$ cat src/rtl/complex_gate_arbiter.sv
// Round-robin arbiter sharing one AO/AOI complex-gate evaluator between NB_REQ
// requesters; the result and the winner's index are returned over valid/ready.
module complex_gate_arbiter #(
    parameter int NB_REQ = 4,
    parameter int WAY    = 3,
    parameter int ID_W   = 2
) (
    input  logic                    clk,
    input  logic                    reset,
    input  logic [NB_REQ-1:0]       req,
    input  logic [NB_REQ-1:0]       op_sel,
    input  logic [NB_REQ*WAY-1:0]   operand,
    output logic [NB_REQ-1:0]       grant,
    output logic                    result_valid,
    output logic                    result,
    output logic [ID_W-1:0]         result_id,
    input  logic                    result_ready
);

    typedef enum logic [1:0] {
        IDLE = 2'd0,
        EVAL = 2'd1,
        HOLD = 2'd2
    } state_t;

    state_t             state_reg;
    logic [ID_W-1:0]    ptr_reg;
    logic [ID_W-1:0]    idx_reg;
    logic [WAY-1:0]     operand_reg;
    logic               op_reg;

    logic [WAY-1:0]     operand_arr [NB_REQ];
    logic [ID_W-1:0]    win_idx;
    logic [ID_W:0]      cand;
    logic [NB_REQ-1:0]  win_onehot;
    logic [ID_W-1:0]    ptr_next;
    logic               ao;
    logic               gate_out;

    genvar gi;

    generate
        for (gi = 0; gi < NB_REQ; gi++) begin : g_unpack
            assign operand_arr[gi] = operand[gi*WAY +: WAY];
        end
    endgenerate

    // Scan from the highest rotated offset down so the candidate closest to
    // ptr (offset 0) is the last one written and therefore wins.
    always_comb begin
        win_idx = ptr_reg;
        cand    = '0;
        for (int k = NB_REQ - 1; k >= 0; k--) begin
            cand = {1'b0, ptr_reg} + (ID_W+1)'(k);
            if (cand >= (ID_W+1)'(NB_REQ)) begin
                cand = cand - (ID_W+1)'(NB_REQ);
            end
            if (req[cand[ID_W-1:0]]) begin
                win_idx = cand[ID_W-1:0];
            end
        end
    end

    generate
        for (gi = 0; gi < NB_REQ; gi++) begin : g_onehot
            assign win_onehot[gi] = (win_idx == ID_W'(gi));
        end
    endgenerate

    assign ptr_next = (idx_reg == ID_W'(NB_REQ - 1)) ? '0 : idx_reg + ID_W'(1);

    // The evaluator: top input ORed with the AND of all lower inputs.
    assign ao       = (&operand_reg[WAY-2:0]) | operand_reg[WAY-1];
    assign gate_out = op_reg ? ~ao : ao;

    always_ff @(posedge clk) begin
        if (reset) begin
            state_reg    <= IDLE;
            ptr_reg      <= '0;
            idx_reg      <= '0;
            operand_reg  <= '0;
            op_reg       <= 1'b0;
            grant        <= '0;
            result_valid <= 1'b0;
            result       <= 1'b0;
            result_id    <= '0;
        end else begin
            case (state_reg)
                IDLE: begin
                    if (|req) begin
                        operand_reg <= operand_arr[win_idx];
                        op_reg      <= op_sel[win_idx];
                        idx_reg     <= win_idx;
                        grant       <= win_onehot;
                        state_reg   <= EVAL;
                    end else begin
                        grant <= '0;
                    end
                end
                EVAL: begin
                    grant        <= '0;
                    result       <= gate_out;
                    result_id    <= idx_reg;
                    result_valid <= 1'b1;
                    state_reg    <= HOLD;
                end
                HOLD: begin
                    if (result_ready) begin
                        result_valid <= 1'b0;
                        ptr_reg      <= ptr_next;
                        state_reg    <= IDLE;
                    end
                end
                default: begin
                    grant        <= '0;
                    result_valid <= 1'b0;
                    state_reg    <= IDLE;
                end
            endcase
        end
    end

endmodule

$ cat config.mk
export PLATFORM = ihp-sg13g2
export DESIGN_NAME = complex_gate_arbiter
export DESIGN_NICKNAME = d
export VERILOG_FILES = /design/src/rtl/complex_gate_arbiter.sv
export SDC_FILE = /design/constraint.sdc
export NUM_CORES = 1
export LEC_CHECK = 0
export ABC_AREA = 0
export BUFFER_PORTS_ARGS = -buffer_cell sg13g2_buf_2
export CAP_MARGIN = 20
export CORE_AREA = 20 20 83 86
export DETAILED_ROUTE_END_ITERATION = 10
export DIE_AREA = 0 0 103 106
export GPL_ROUTABILITY_DRIVEN = 0
export PLACE_DENSITY = 0.77
export RECOVER_POWER = 25
export SLEW_MARGIN = 20
export SYNTH_ARGS = -nofsm -noshare
export SYNTH_HDL_FRONTEND = slang
export SYNTH_SLANG_ARGS = --single-unit
$ cat constraint.sdc
create_clock -name clk -period 2.5 [get_ports clk]
set_input_delay 0.25 -clock clk [delete_from_list [all_inputs] [get_ports clk]]
set_output_delay 0.25 -clock clk [all_outputs]
set_load 0.03 [all_outputs]
Word level (Yosys, flattened, before mapping)
Cells that the tools add are included.
- output and inout port bits: 8
- memories kept: 0
- register bits after elaboration: 18
- memory bits (writable): 0
- word-level logic and storage cells: 77
- memory bits (read-only): 0
- latch bits: 0
- bitwise operators: 4
- equal/unequal tests: 8
- reductions and logical operators: 8
- shifts and indexed selects: 0
- div/mod/pow operators: 0
- muxes and demuxes: 30
- multiply operators: 0
- $add $sub $neg: 8
- magnitude comparators: 10
- operators with widths (cell ; count):
    $mux W2 ; 11
    $lt A2 B3 Y1 const B ; 5
    $ge A3 B3 Y1 const B ; 4
    $bmux W1 S2 ; 5
    $reduce_and A2 Y1 ; 5
    $eq A2 B2 Y1 const B ; 4
    $pmux W4 S2 ; 1
    $sub A2 B1 Y2 const B ; 4
    $mux W1 ; 7
    $add A2 B2 Y3 const B ; 2
    $bmux W3 S2 ; 1
    $mux W3 ; 2
    $pmux W2 S3 ; 1
    $eq A2 B1 Y1 const B ; 2
    $logic_not A2 Y1 ; 2
    $mux W4 ; 1
    $ne A2 B2 Y1 const B ; 2
    $reduce_or A4 Y1 ; 1
    $add A2 B1 Y3 const B ; 1
    $ge A2 B3 Y1 const B ; 1
    $not A2 Y3 ; 1
    $pmux W1 S3 ; 1
    $add A2 B1 Y2 const B ; 1
    $not A1 Y1 ; 2
    $or A1 B1 Y1 ; 1

Logic depth before layout (Yosys ltp)
Gate-level depths: netlist (run 1).
- depth in word-level cells: 13
- mapped depth: 6

Worst setup path before layout (run 1)
No wires, ideal clock.
- path type: input-to-reg
- from: input port req[2]
- to: register operand_reg[2]
- setup slack: 1488 ps
- library setup time: 120 ps
- stages: 6
- data required time: 2380 ps
- arrival: 891 ps
- path through: or3_1 -> nand4_1 -> buf_4 -> nand3_1 -> a221oi_1 -> nand3b_1
- cells in the longest elaborated chain, start to end: 10
- elaborated cells on any way between the ends: 18
- ends and longest elaborated chain (item ; line ; source):
    start, declared ; 10 ; input logic [NB_REQ-1:0] req,
    $bmux W1 S2 ; 58 ; if (req[cand[ID_W-1:0]]) begin
    $mux W1 (implied by the code) ; 58 ;
    $mux W2 (4 in a row) ; 58 ;
    $not A2 Y3 (implied by the code) ; 91 ; operand_reg <= operand_arr[win_idx];
    $bmux W3 S2 ; 91 ;
    $mux W3 (implied by the code) (2 in a row) ; 91 ;
    end signal, assigned ; 91 ;
    end, declared ; 29 ; logic [WAY-1:0] operand_reg;
Several ways; a longest one is shown, not always the timed one. The select of a mux whose other input is x is not followed.
A chain may end at the register's enable or synchronous reset.

Worst setup path in the final report (run 1)
- from: register ptr_reg[1]
- to: register operand_reg[1]
- cells in the longest elaborated chain, start to end: 13
- elaborated cells on any way between the ends: 31
- ends and longest elaborated chain (item ; line ; source):
    start, declared ; 27 ; logic [ID_W-1:0] ptr_reg;
    start signal, assigned ; 110 ; ptr_reg <= ptr_next;
    $add A2 B2 Y3 ; 54 ; cand = {1'b0, ptr_reg} + (ID_W+1)'(k);
    $ge A3 B3 Y1 / $sub A2 B1 Y2 (equally long branches) ; 55, 56 ;
    $mux W2 ; 55 ; if (cand >= (ID_W+1)'(NB_REQ)) begin
    $bmux W1 S2 ; 58 ;
    $mux W1 (implied by the code) ; 58 ;
    $mux W2 (3 in a row) ; 58 ;
    $mux W2 (*) ; 58 ;
    $not A2 Y3 (implied by the code) (*) ; 91 ;
    $bmux W3 S2 (*) ; 91 ;
    $mux W3 (implied by the code) (*) (2 in a row) ; 91 ;
Every way passes the cells marked *; elsewhere a longest branch is shown, timed or not. The select of a mux whose other input is x is not followed.

==> results.txt, run 1 <==
The headroom to the max-slew limit is 87.4%, and the source-to-sink clock delay at the later pin of the worst-skew pair is 190 ps. The first detailed-routing pass took 4 iterations. The via count of the first global-routing pass was 1,037. Across the run, the number of max-cap violations was 0.

The required time at the worst-slack endpoint came out at 2560 ps. For the final setup slack of the worst path, the log shows 1170 ps. Final hold analysis gives a worst-case slack of 248 ps. The total Metal3 wirelength after detailed routing is 1.69 mm, and the overall die area is 10,900 um2. The logs give 200 for the count of fill cells added during filler insertion and 0 for the remaining routing DRC violations. The library cell used most frequently in the layout, excluding fill and tap cells, is buf_2. Summing the sequential cell areas from Yosys gives 43.8% of the chip area.

Entering global routing, the biggest net connects 9 pins. After clock tree synthesis, the flow added hold-fix buffers numbering 0. The clock slew at the register clock pins of the worst setup and hold paths was 70 ps; the maximum frequency from static timing analysis was 0.753 GHz. The share of the clock period used by the worst path after layout is 53.2%, and the power density over the cells is 258 nW/um2. The overall overflow remaining after global route came out at 0. The number of flip-flops under the largest register name was 4. In the final routing, the length of wire on Metal2 measures 2.13 mm. Global routing consumed, over all layers together, 5.23% of the routing resources.

The detail route stage leaves a number of antenna-violating nets equal to 0. By startpoint and endpoint, the worst setup path is classified as reg2reg. Cells fill 64.0% of the core in the end. The die boundary width came out at 103 um. The number of max-fanout violations in the final report came out at 0. The detailed router placed 1,056 vias in this run.

The worst setup path is captured at a register. The clock drives 18 sinks. The run finished with clean final reports.

The run gives 1 as the number of synthesis warnings. The diode insertion count for antenna repair came out at 0. Summing all flip-flop and latch instances after layout gives 882 um2. On the final layout, the worst clock skew is 12.0 ps.

For the number of antenna violations at the first check in global routing, the log shows 0. Count of placed standard cells in the final layout, fillers left out: 183. The slowest cell on the critical path is nand4_1.

The tools report the leakage power summed over all cells as 94.7 nW. The netlist uses 30 different library cells. The average wire per standard cell is 21.2 um, and the placed instance count is 176. For the pin with the worst max-slew slack, the measured transition is 316 ps. The tools report the CTS root buffer as buf_2.

The sum of net half-perimeters after detailed placement came out at 3.25 mm. The H-tree was split into 2 levels. The tools report the clock buffer count from CTS as 5. In the layout the commonest cells are buf_2 (30), dfrbpq_1 (18), tiehi (18). Setup violations remaining at the end of the flow were counted as 0. The worst-case setup slack after placement came out at 1180 ps. The most used flip-flop cell after synthesis is dfrbpq_1. The via density per instance was 5.77; the final period demand of the worst path was 1330 ps. During I/O placement, the number of pins put on the boundary was 31. The clock tree buffer depth is 2. The global-route wire length before repair was 6.18 mm.

The first routing iteration left 48 violations. In the final layout, the share of cells above drive strength 1 is 17.5%. The number of well-tap cells placed is 0, and the row count is 16. For the routed wire length, the log shows 3.88 mm.

The Metal4 wire length is 64 um. Summed over all failing endpoints, the final setup total negative slack is 0 ps. After clock tree synthesis, the repair step resized 0 gates. For this run, the slowest stage of the critical path takes 300 ps. The tools report the count of buffers added by post-CTS timing repair for setup as 0. For the number of instances in the synthesized netlist, the log shows 131.

Setup repair after global routing left no endpoint under its margin. The critical path goes through or3_1 -> nand4_1 -> buf_1 -> and3_1 -> o21ai_1 -> nand3b_1. Number of buffers inserted by port buffering: 30. The number of max-slew violations in the final report was 0. The cell type contributing the most total cell area after synthesis is dfrbpq_1. In this run the worst path has a maximum fanout of 8. For this run, the post-layout net count is 206.

Endpoint arrival time on the critical path: 1390 ps. The type of origin of the critical path is a register. The logs give 0 for the final count of hold timing violations and 2010 um2 for the cell area after technology mapping. In this run the biggest area consumer among cell types represents 43.8% of the synthesized area. The floorplan step defined a core boundary enclosing 3770 um2. The height of the chip came out at 106 um. Synthesis inferred 18 register bits.

The mean cell area of the mapped netlist is 15.4 um2, and the peak ir drop on the vdd network is 1290 uV. By area the synthesized netlist is led by dfrbpq_1 (44%), nand3b_1 (6.3%), o21ai_1 (6.3%). TritonCTS built the clock tree. The min-delay analysis places its worst path in the category in2reg. The initial utilization of the core area, before any placement, comes to 53.4%. Counting instances, the worst hold path has a depth of 2.

The number of cells on the worst reg-to-reg path is 6. The area added between synthesis and finish was 20.0%; the multi-input gate area in the final layout was 1010 um2.
per-layer routing:
metal | global-route usage, % | share of wire [%]
Metal2 | 13.8 | 55
Metal3 | 7.80 | 43
Metal4 | 0.230 | 1.6
Metal5 | 0 | 0
cell type report:
class                      instances  share of cell area [%]
multi-input combinational         98                    42.0
timing repair buffer              33                    11.8
inverter                           9                    2.03
sequential                        18                    36.5
clock buffer                       5                    1.88
clock inverter                     2                   0.450
tie                               18                    5.41
metrics by stage:
step,power [mW],area (um2)
detailed placement,0.525,2370
global route,0.647,2420
floorplan,0.496,2140
CTS,0.627,2430
global placement,0.522,2370
finish,0.624,2420
Yosys cell counts, types with 2 or more instances:
library cell	instances
nor2b_1	4
nand3b_1	10
a221oi_1	4
or3_1	2
nor3_1	2
inv_1	9
buf_1	2
mux2_1	3
and3_1	4
o21ai_1	14
a21oi_1	13
nand2_1	8
a21o_1	2
nor2_1	10
nand3_1	6
nand2b_1	6
dfrbpq_1	18
or2_1	2
cell families (layout without fill, tap and decap cells):
family	count (synthesis)	in the layout	share of synthesized area, %
AO/OA/AOI/OAI	33	33	16.3
XOR/XNOR	2	2	1.44
buffers and inverters	14	49	5.50
flip-flops	18	18	43.8
multiplexers	3	3	2.70
other	1	18	0.360
AND/OR/NAND/NOR	60	60	29.9
power by group:
| part | total [mW] | internal [mW] | switching (mW) |
|---|---|---|---|
| clock network | 0.106 | 0.0422 | 0.0635 |
| logic | 0.0925 | 0.0423 | 0.0502 |
| registers | 0.425 | 0.415 | 0.00996 |
| total | 0.624 | 0.500 | 0.124 |
worst max-delay path: cells and delay by family, from the launching register on:
kind | cells | cell delay (ps)
AOI/OAI and AO/OA | 1 | 90
buffers and inverters | 1 | 200
DFF | 1 | 260
and+or+nand+nor | 4 | 650
path summary, 6_finish.rpt:
path / slack, ps / start / to
max: 1170 / ptr_reg[1] / operand_reg[1]
min: 250 / reset / result_id[1]
max reg2reg: 1170 / ptr_reg[1] / operand_reg[1]
min reg2reg: 300 / grant[3] / grant[3]
No activity file was read; power rests on OpenSTA's default activity.
==> run 2: changes to the inputs <==
clock period = 1.3 ns   (was 2.5 ns; I/O delays follow)
==> run 2 against run 1 <==
Net effect: hold slack lost 140 ps; power grew 93%; sequential power grew 92%; flip-flop and latch count is the same; via count shrank 1.4%; sequential share of layout area shrank 0.54 points; routed wire length grew 0.15%; register-to-register slack lost 1000 ps; clock-buffer cell count is the same; final cell count grew 2.2%; combinational power grew 97%; critical path type unchanged; critical endpoint is now operand_reg[0]; largest cell class unchanged; largest power group unchanged.
==> results.txt, run 2 (synthesis gave the netlist of run 1 again) <==
The flow ran to the end, and the final reports show no timing, DRC or antenna violations. The tools report the type of origin of the critical path as a register. The tools report the accumulated negative setup slack as 0 ps. The CTS root buffer was buf_2. The tools report the via count of the first global-routing pass as 1,082.

The die is 106 um tall. Once the floorplan was initialized, standard cells occupied 53.4% of the core. Leaving out fill and tap cells, the most frequent cell in the layout is buf_2.

Dividing total power by cell area gives a power density of 492 nW/um2. Remaining antenna violation count after routing: 0. The proportion of layout cells with a drive suffix above 1 is 17.6%, and the final-layout worst hold slack is 112 ps. Gates resized during post-CTS repair numbered 0. Along the worst path, the maximum fanout reaches 8. For this design the total switching power over the nets is 241 uW. Summed over all cells, the static leakage comes to 90.5 nW. The floorplan has 16 rows. In this run, post-CTS hold repair placed 0 buffers. The switching portion of total power was 20.0%. The run gives 150 ps as the internal reg-to-reg setup slack.

Port buffering added 30 buffers. The number of max-slew violations in the final report is 0. Of the total power, combinational logic draws 15.1%. The area used by sequential logic in the layout was 882 um2; the final setup slack of the worst path was 145 ps.

The first global-routing pass estimated 6.44 mm of wire. Global routing finished with a remaining overflow of 0. 31 I/O pins were placed.

In the final layout, the multi-input gates occupy 1010 um2. For the diode insertion count for antenna repair, the log shows 0. The floorplan step defined a die boundary enclosing 10,900 um2. The total power after layout is 1.21 mW. The via density per instance is 5.57, and the area of the core is 3770 um2.

The largest net degree at the start of global routing is 9. TritonCTS built the clock tree. The clock slew at the register clock pins of the worst setup and hold paths works out to 70 ps. Data on the critical path is required at its endpoint by 1370 ps. Max-cap violations in this run came to 0.

The clock tree buffer depth was 2; the overall fraction of global-route tracks in use was 5.47%. The tools report the number of well-tap cells placed as 0. Worst flop-to-flop path startpoint: ptr_reg[0]. In the finished design, the share of the clock period the worst path needs comes to 88.8%. The logs give 0 for the number of max-fanout violations in the final report and 0 for the count of buffers added by post-CTS timing repair for setup. For the number of antenna violations at the first check in global routing, the log shows 0. The part of the total power dissipated in the clock network is 17.2%. Timing would allow up to 0.866 GHz.

Detailed placement finished with a half-perimeter wire length of 3.22 mm. The tools report the worst-case clock skew as 16.0 ps. For this design, the slowest cell found on the critical path is dfrbpq_1. The final net count came out at 210. The logs give 94 for the violation count after the first detailed-routing iteration and 3.89 mm for the routed wire length.

Relative to the synthesized area, the layout overhead comes to 21.8%. Final count of hold timing violations: 0. For this design, the sink count on the clock tree is 18.

The average wire per standard cell was 20.8 um. The largest stage delay on the critical path is 230 ps. Setup repair after global routing left no endpoint under its margin. The signal on the critical path passes through nand2b_1 -> a21o_1 -> buf_1 -> and3_1 -> o21ai_1 -> nand3b_1. The detailed router placed 1,041 vias in this run.

For this run, design rule violations remaining after detail routing come to 0. At the pin with the least slew margin, the transition time is 238 ps. In this run, flip-flops and latches consume 67.8% of the power. TritonCTS created 5 clock buffers. The count of fill cells added during filler insertion is 213.

The endpoint identified for the worst register-to-register timing path is operand_reg[0]. The first detailed-routing pass ran for 4 iterations. From left edge to right edge, the die measures 103 um. Clock latency on the worst-skew pair, taken at its later pin, is 200 ps.

In the layout the commonest cells are buf_2 (30), dfrbpq_1 (18), tiehi (18). The register with the most flip-flops in the layout has 4 of them. The worst-case reg-to-reg path depth is 6.

Data on the critical path arrives at its endpoint at 1220 ps. For hold timing, the worst endpoint is result. In this run the most critical hold path is launched from reset. The critical path endpoint category is a register. The worst-case setup slack after placement is 120 ps, and the final period demand of the worst path is 1150 ps. Measured on the finished design, the core utilization comes to 65.0%. In this run the worst hold path is classified as in2reg.

The internal portion of the total power is 965 uW. Setup violations remaining at the end of the flow were counted as 0. VDD sags by at most 6000 uV.

The clock tree synthesis step divided the H-tree into 2 levels. Number of cells traversed by the worst hold path: 2. The headroom to the max-slew limit came out at 90.5%. The category of the most critical setup path was reg2reg.
run 2: cell count changes in the layout (fill, tap and decap cells not counted), sizes merged:
cell  before  now
buf       38   42
run 2: worst max path at each step:
stage	end	slack, ps	depth (start not counted)	from
floorplan	op_reg	320	6	ptr_reg[1]
global placement	op_reg	180	6	ptr_reg[1]
detailed placement	operand_reg[0]	120	6	ptr_reg[1]
CTS	operand_reg[0]	80	6	ptr_reg[1]
global route	operand_reg[2]	10	6	ptr_reg[0]
finish	operand_reg[0]	150	6	ptr_reg[0]
run 2: worst max-delay path, delay by kind of cell (launching register included):
kind	cells	cell delay, ps
compound gates	2	280
simple gates	3	350
buf+inv	1	150
flops	1	230
run 2: final cells by class:
class	instances	share of cell area, %
clock inverter	2	0.444
sequential	18	35.9
tie	18	5.33
clock buffer	5	1.85
timing repair buffer	37	13.1
inverter	9	2.00
multi-input combinational	98	41.3
run 2: power by group through the flow:
| stage | Sequential, mW | Combinational [mW] | Clock (mW) |
|---|---|---|---|
| floorplan | 0.839 | 0.114 | 0 |
| global placement | 0.829 | 0.176 | 0 |
| detailed placement | 0.830 | 0.180 | 0 |
| CTS | 0.817 | 0.181 | 0.215 |
| global route | 0.819 | 0.204 | 0.234 |
| finish | 0.817 | 0.182 | 0.207 |
run 2: per-stage QoR:
step | instance area, um2 | cells
2_1_floorplan | 2140 | 148
3_3_place_gp | 2380 | 176
3_5_place_dp | 2380 | 176
4_1_cts | 2430 | 183
5_1_grt | 2450 | 187
6_report | 2450 | 187
run 2: layer usage:
metal / GRT usage (%) / wire, um
Metal2: 14.3 / 2090
Metal4: 0.230 / 111
Metal3: 8.33 / 1680
Metal5: 0 / 0
==> run 3: changes to the inputs <==
CELL_PAD_IN_SITES_DETAIL_PLACEMENT = 0   (was unset)
CELL_PAD_IN_SITES_GLOBAL_PLACEMENT = 2   (was unset)
CORE_AREA = unset   (was 20 20 83 86)
CORE_MARGIN = 20   (was unset)
CORE_UTILIZATION = 34   (was unset)
DIE_AREA = unset   (was 0 0 103 106)
PLACE_DENSITY = 0.8   (was 0.77)
SLEW_MARGIN = 5   (was 20)
==> run 3 against run 2 <==
Net effect: die area grew 25%; critical path type unchanged; largest power group unchanged; hold slack gained 6.0 ps; global-route usage shrank 1.2 points; power grew 6.1%; sequential share of layout area shrank 0.45 points.
==> results.txt, run 3 (synthesis gave the netlist of run 1 again) <==
The number of flip-flops under the largest register name is 4. The area of the core was 5520 um2. The tightest min-delay check is of the in2reg type. Wire segments on Metal4 add up to 34 um in the final route.

On the final layout, the worst hold slack is 118 ps. Entering global routing, the biggest net connects 9 pins. For the pin with the worst max-slew slack, the measured transition is 231 ps. The headroom to the max-slew limit is 90.8%, and the diode insertion count for antenna repair is 0. The highest layer used for signal routing was Metal4. Critical path endpoint category: a register. The tools report the remaining routing DRC violations as 0. CTS root buffer: buf_4. The completed layout was analyzed and its total power is 1.28 mW. For the worst setup path, the data arrival time is 1220 ps. The hold path startpoint was reset. The Metal2 wire length is 1.98 mm. The flow ran to the end, and the final reports show no timing, DRC or antenna violations. For this configuration, the core starts out at a cell density of 36.5%. The overall overflow remaining after global route is 0, and the total via count in the routed design is 1,007. The clock tree buffer depth was 2; the total Metal3 wirelength after detailed routing was 1.97 mm.

The first global-routing pass estimated 6.34 mm of wire. The final period demand of the worst path is 1160 ps. The number of detailed-route iterations in the first pass was 4.

By startpoint and endpoint, the worst setup path is classified as reg2reg. The critical-path maximum fanout is 5, and the total of max-cap violations is 0. Dividing total power by cell area gives a power density of 515 nW/um2.

The internal reg-to-reg setup slack came out at 140 ps. The final layout contains routed wiring with a total length of 3.97 mm. Setup repair after global routing left no endpoint under its margin. The sequential cells in the finished layout cover a total of 882 um2. Source-to-sink clock delay at the later pin of the worst-skew pair: 190 ps. The flow inserted 0 tap cells.

For the final net count, the log shows 208. The final count of hold timing violations was 0. The combinational fraction of design power came out at 14.5%. The worst-case IR drop observed on VDD is 3490 uV. The detailed router finished its first iteration with 42 violations. TritonCTS built the clock tree. After clock tree synthesis, the clock-pin slew on the worst setup and hold paths is 40 ps. For hold timing, the worst endpoint is idx_reg[1]. The largest stage delay on the critical path works out to 220 ps. Dividing the detail-routed via count by the number of cells gives 5.44.

The clock buffer count from CTS came out at 5. Type of origin of the critical path: a register. In this run the critical register-to-register path is captured at operand_reg[1]. The tools report the row count as 19. The logs give 0 for the remaining antenna violation count after routing and 1010 um2 for the multi-input gate area in the final layout. Height of the chip: 117 um. The analysis attributes to net switching a power of 244 uW. The clock drives 18 sinks.

Internal power contribution: 1.04 mW. Leaving out fill and tap cells, the most frequent cell in the layout is buf_2. The boundary pin count was 31.

Timing would allow up to 0.863 GHz. The worst register-to-register path begins at ptr_reg[0]. Leaving out fill and tap cells, the most frequent cells in the layout are buf_2 (26), dfrbpq_1 (18), tiehi (18).

The die boundary width is 117 um. The required time at the worst-slack endpoint is 1360 ps, and the overall die area is 13,700 um2. The worst-case clock skew was 6.87 ps; the number of max-fanout violations in the final report was 0. Traced cell by cell, the critical path runs through buf_1 -> nand2b_1 -> a21oi_1 -> o21ai_1 -> a221oi_1 -> nand3b_1. The clock network accounts for 21.3% of the total power. For the number of max-slew violations in the final report, the log shows 0. The logs give 45.0% for the core occupancy in the finished layout and 0 ps for the accumulated negative setup slack. Dividing the final minimum period by the clock period gives 89.1%.

The average wire per standard cell was 21.5 um; the share of power burned in registers was 64.2%. The logs give 196 nW for the leakage power summed over all cells and 2 for the deepest level of the CTS H-tree. In the final layout, the share of cells above drive strength 1 is 18.9%. The count of fill cells added during filler insertion is 364. Via count of the first global-routing pass: 1,063. The count of final setup violators is 0, and the overall fraction of global-route tracks in use is 4.23%. The slowest stage of the critical path belongs to the cell a21oi_1. The worst hold path passes through 2 cells.

The number of antenna violations at the first check in global routing is 0. For the worst flop-to-flop path, the logic depth is 6. The area added between synthesis and finish is 23.3%.

In this run the tool buffered the top-level ports with 30 buffer cells. Sum of net half-perimeters after detailed placement: 3.29 mm. In this run switching power makes up 19.0% of total power.
==> run 3: cell count changes in the layout (fill, tap and decap cells not counted), sizes merged <==
cell  delta
buf      -2
==> run 3: cell type report <==
class                      instances  area share [%]
tie                               18            5.26
inverter                           9            1.97
clock buffer                       5            2.92
clock inverter                     2           0.438
sequential                        18            35.5
multi-input combinational         98            40.8
timing repair buffer              35            13.1
==> run 3: power groups by stage <==
stage	clock (mW)	combinational (mW)	sequential, mW
finish	0.273	0.185	0.821
detailed placement	0	0.185	0.830
floorplan	0	0.114	0.839
CTS	0.286	0.186	0.821
global route	0.310	0.207	0.825
global placement	0	0.184	0.830
==> run 3: how the worst max path moves through the flow <==
| stage | from | endpoint | slack [ps] | depth (start not counted) |
|---|---|---|---|---|
| after floorplan | ptr_reg[1] | op_reg | 320 | 6 |
| after global placement | ptr_reg[1] | operand_reg[0] | 130 | 6 |
| after detailed placement | ptr_reg[1] | op_reg | 80 | 6 |
| after CTS | ptr_reg[1] | op_reg | 50 | 6 |
| after global routing | ptr_reg[0] | grant[1] | 2 | 6 |
| final | ptr_reg[0] | operand_reg[1] | 140 | 6 |
==> run 3: per-layer routing <==
metal	up-vias	track usage, %
Metal1	565	-
Metal2	435	9.85
Metal3	7	7.37
Metal4	0	0
Metal5	-	0
==> run 3: worst max-delay path: cells and delay by family, from the launching register on <==
family	cells	cell delay, ps
buffers and inverters	1	100
flip-flops	1	190
AND/OR/NAND/NOR	2	260
AO/OA/AOI/OAI	3	490
==> run 3: metrics by stage <==
step           cell area [um2]  cells  setup WS, ps
3_5_place_dp              2390    177          77.1
5_1_grt                   2480    185          1.84
6_report                  2480    185           141
4_1_cts                   2480    184          54.1
3_3_place_gp              2390    177           130
2_1_floorplan             2140    148           317
==> run 3: repair_timing <==
| action | 4_1_cts | 5_1_grt |
|---|---|---|
| hold endpoints to repair | 0 | 0 |
| hold buffers | 0 | 0 |
| resized for setup | 0 | 1 |
| endpoints found under the setup margin | 0 | 4 |
| setup buffers | 0 | 1 |
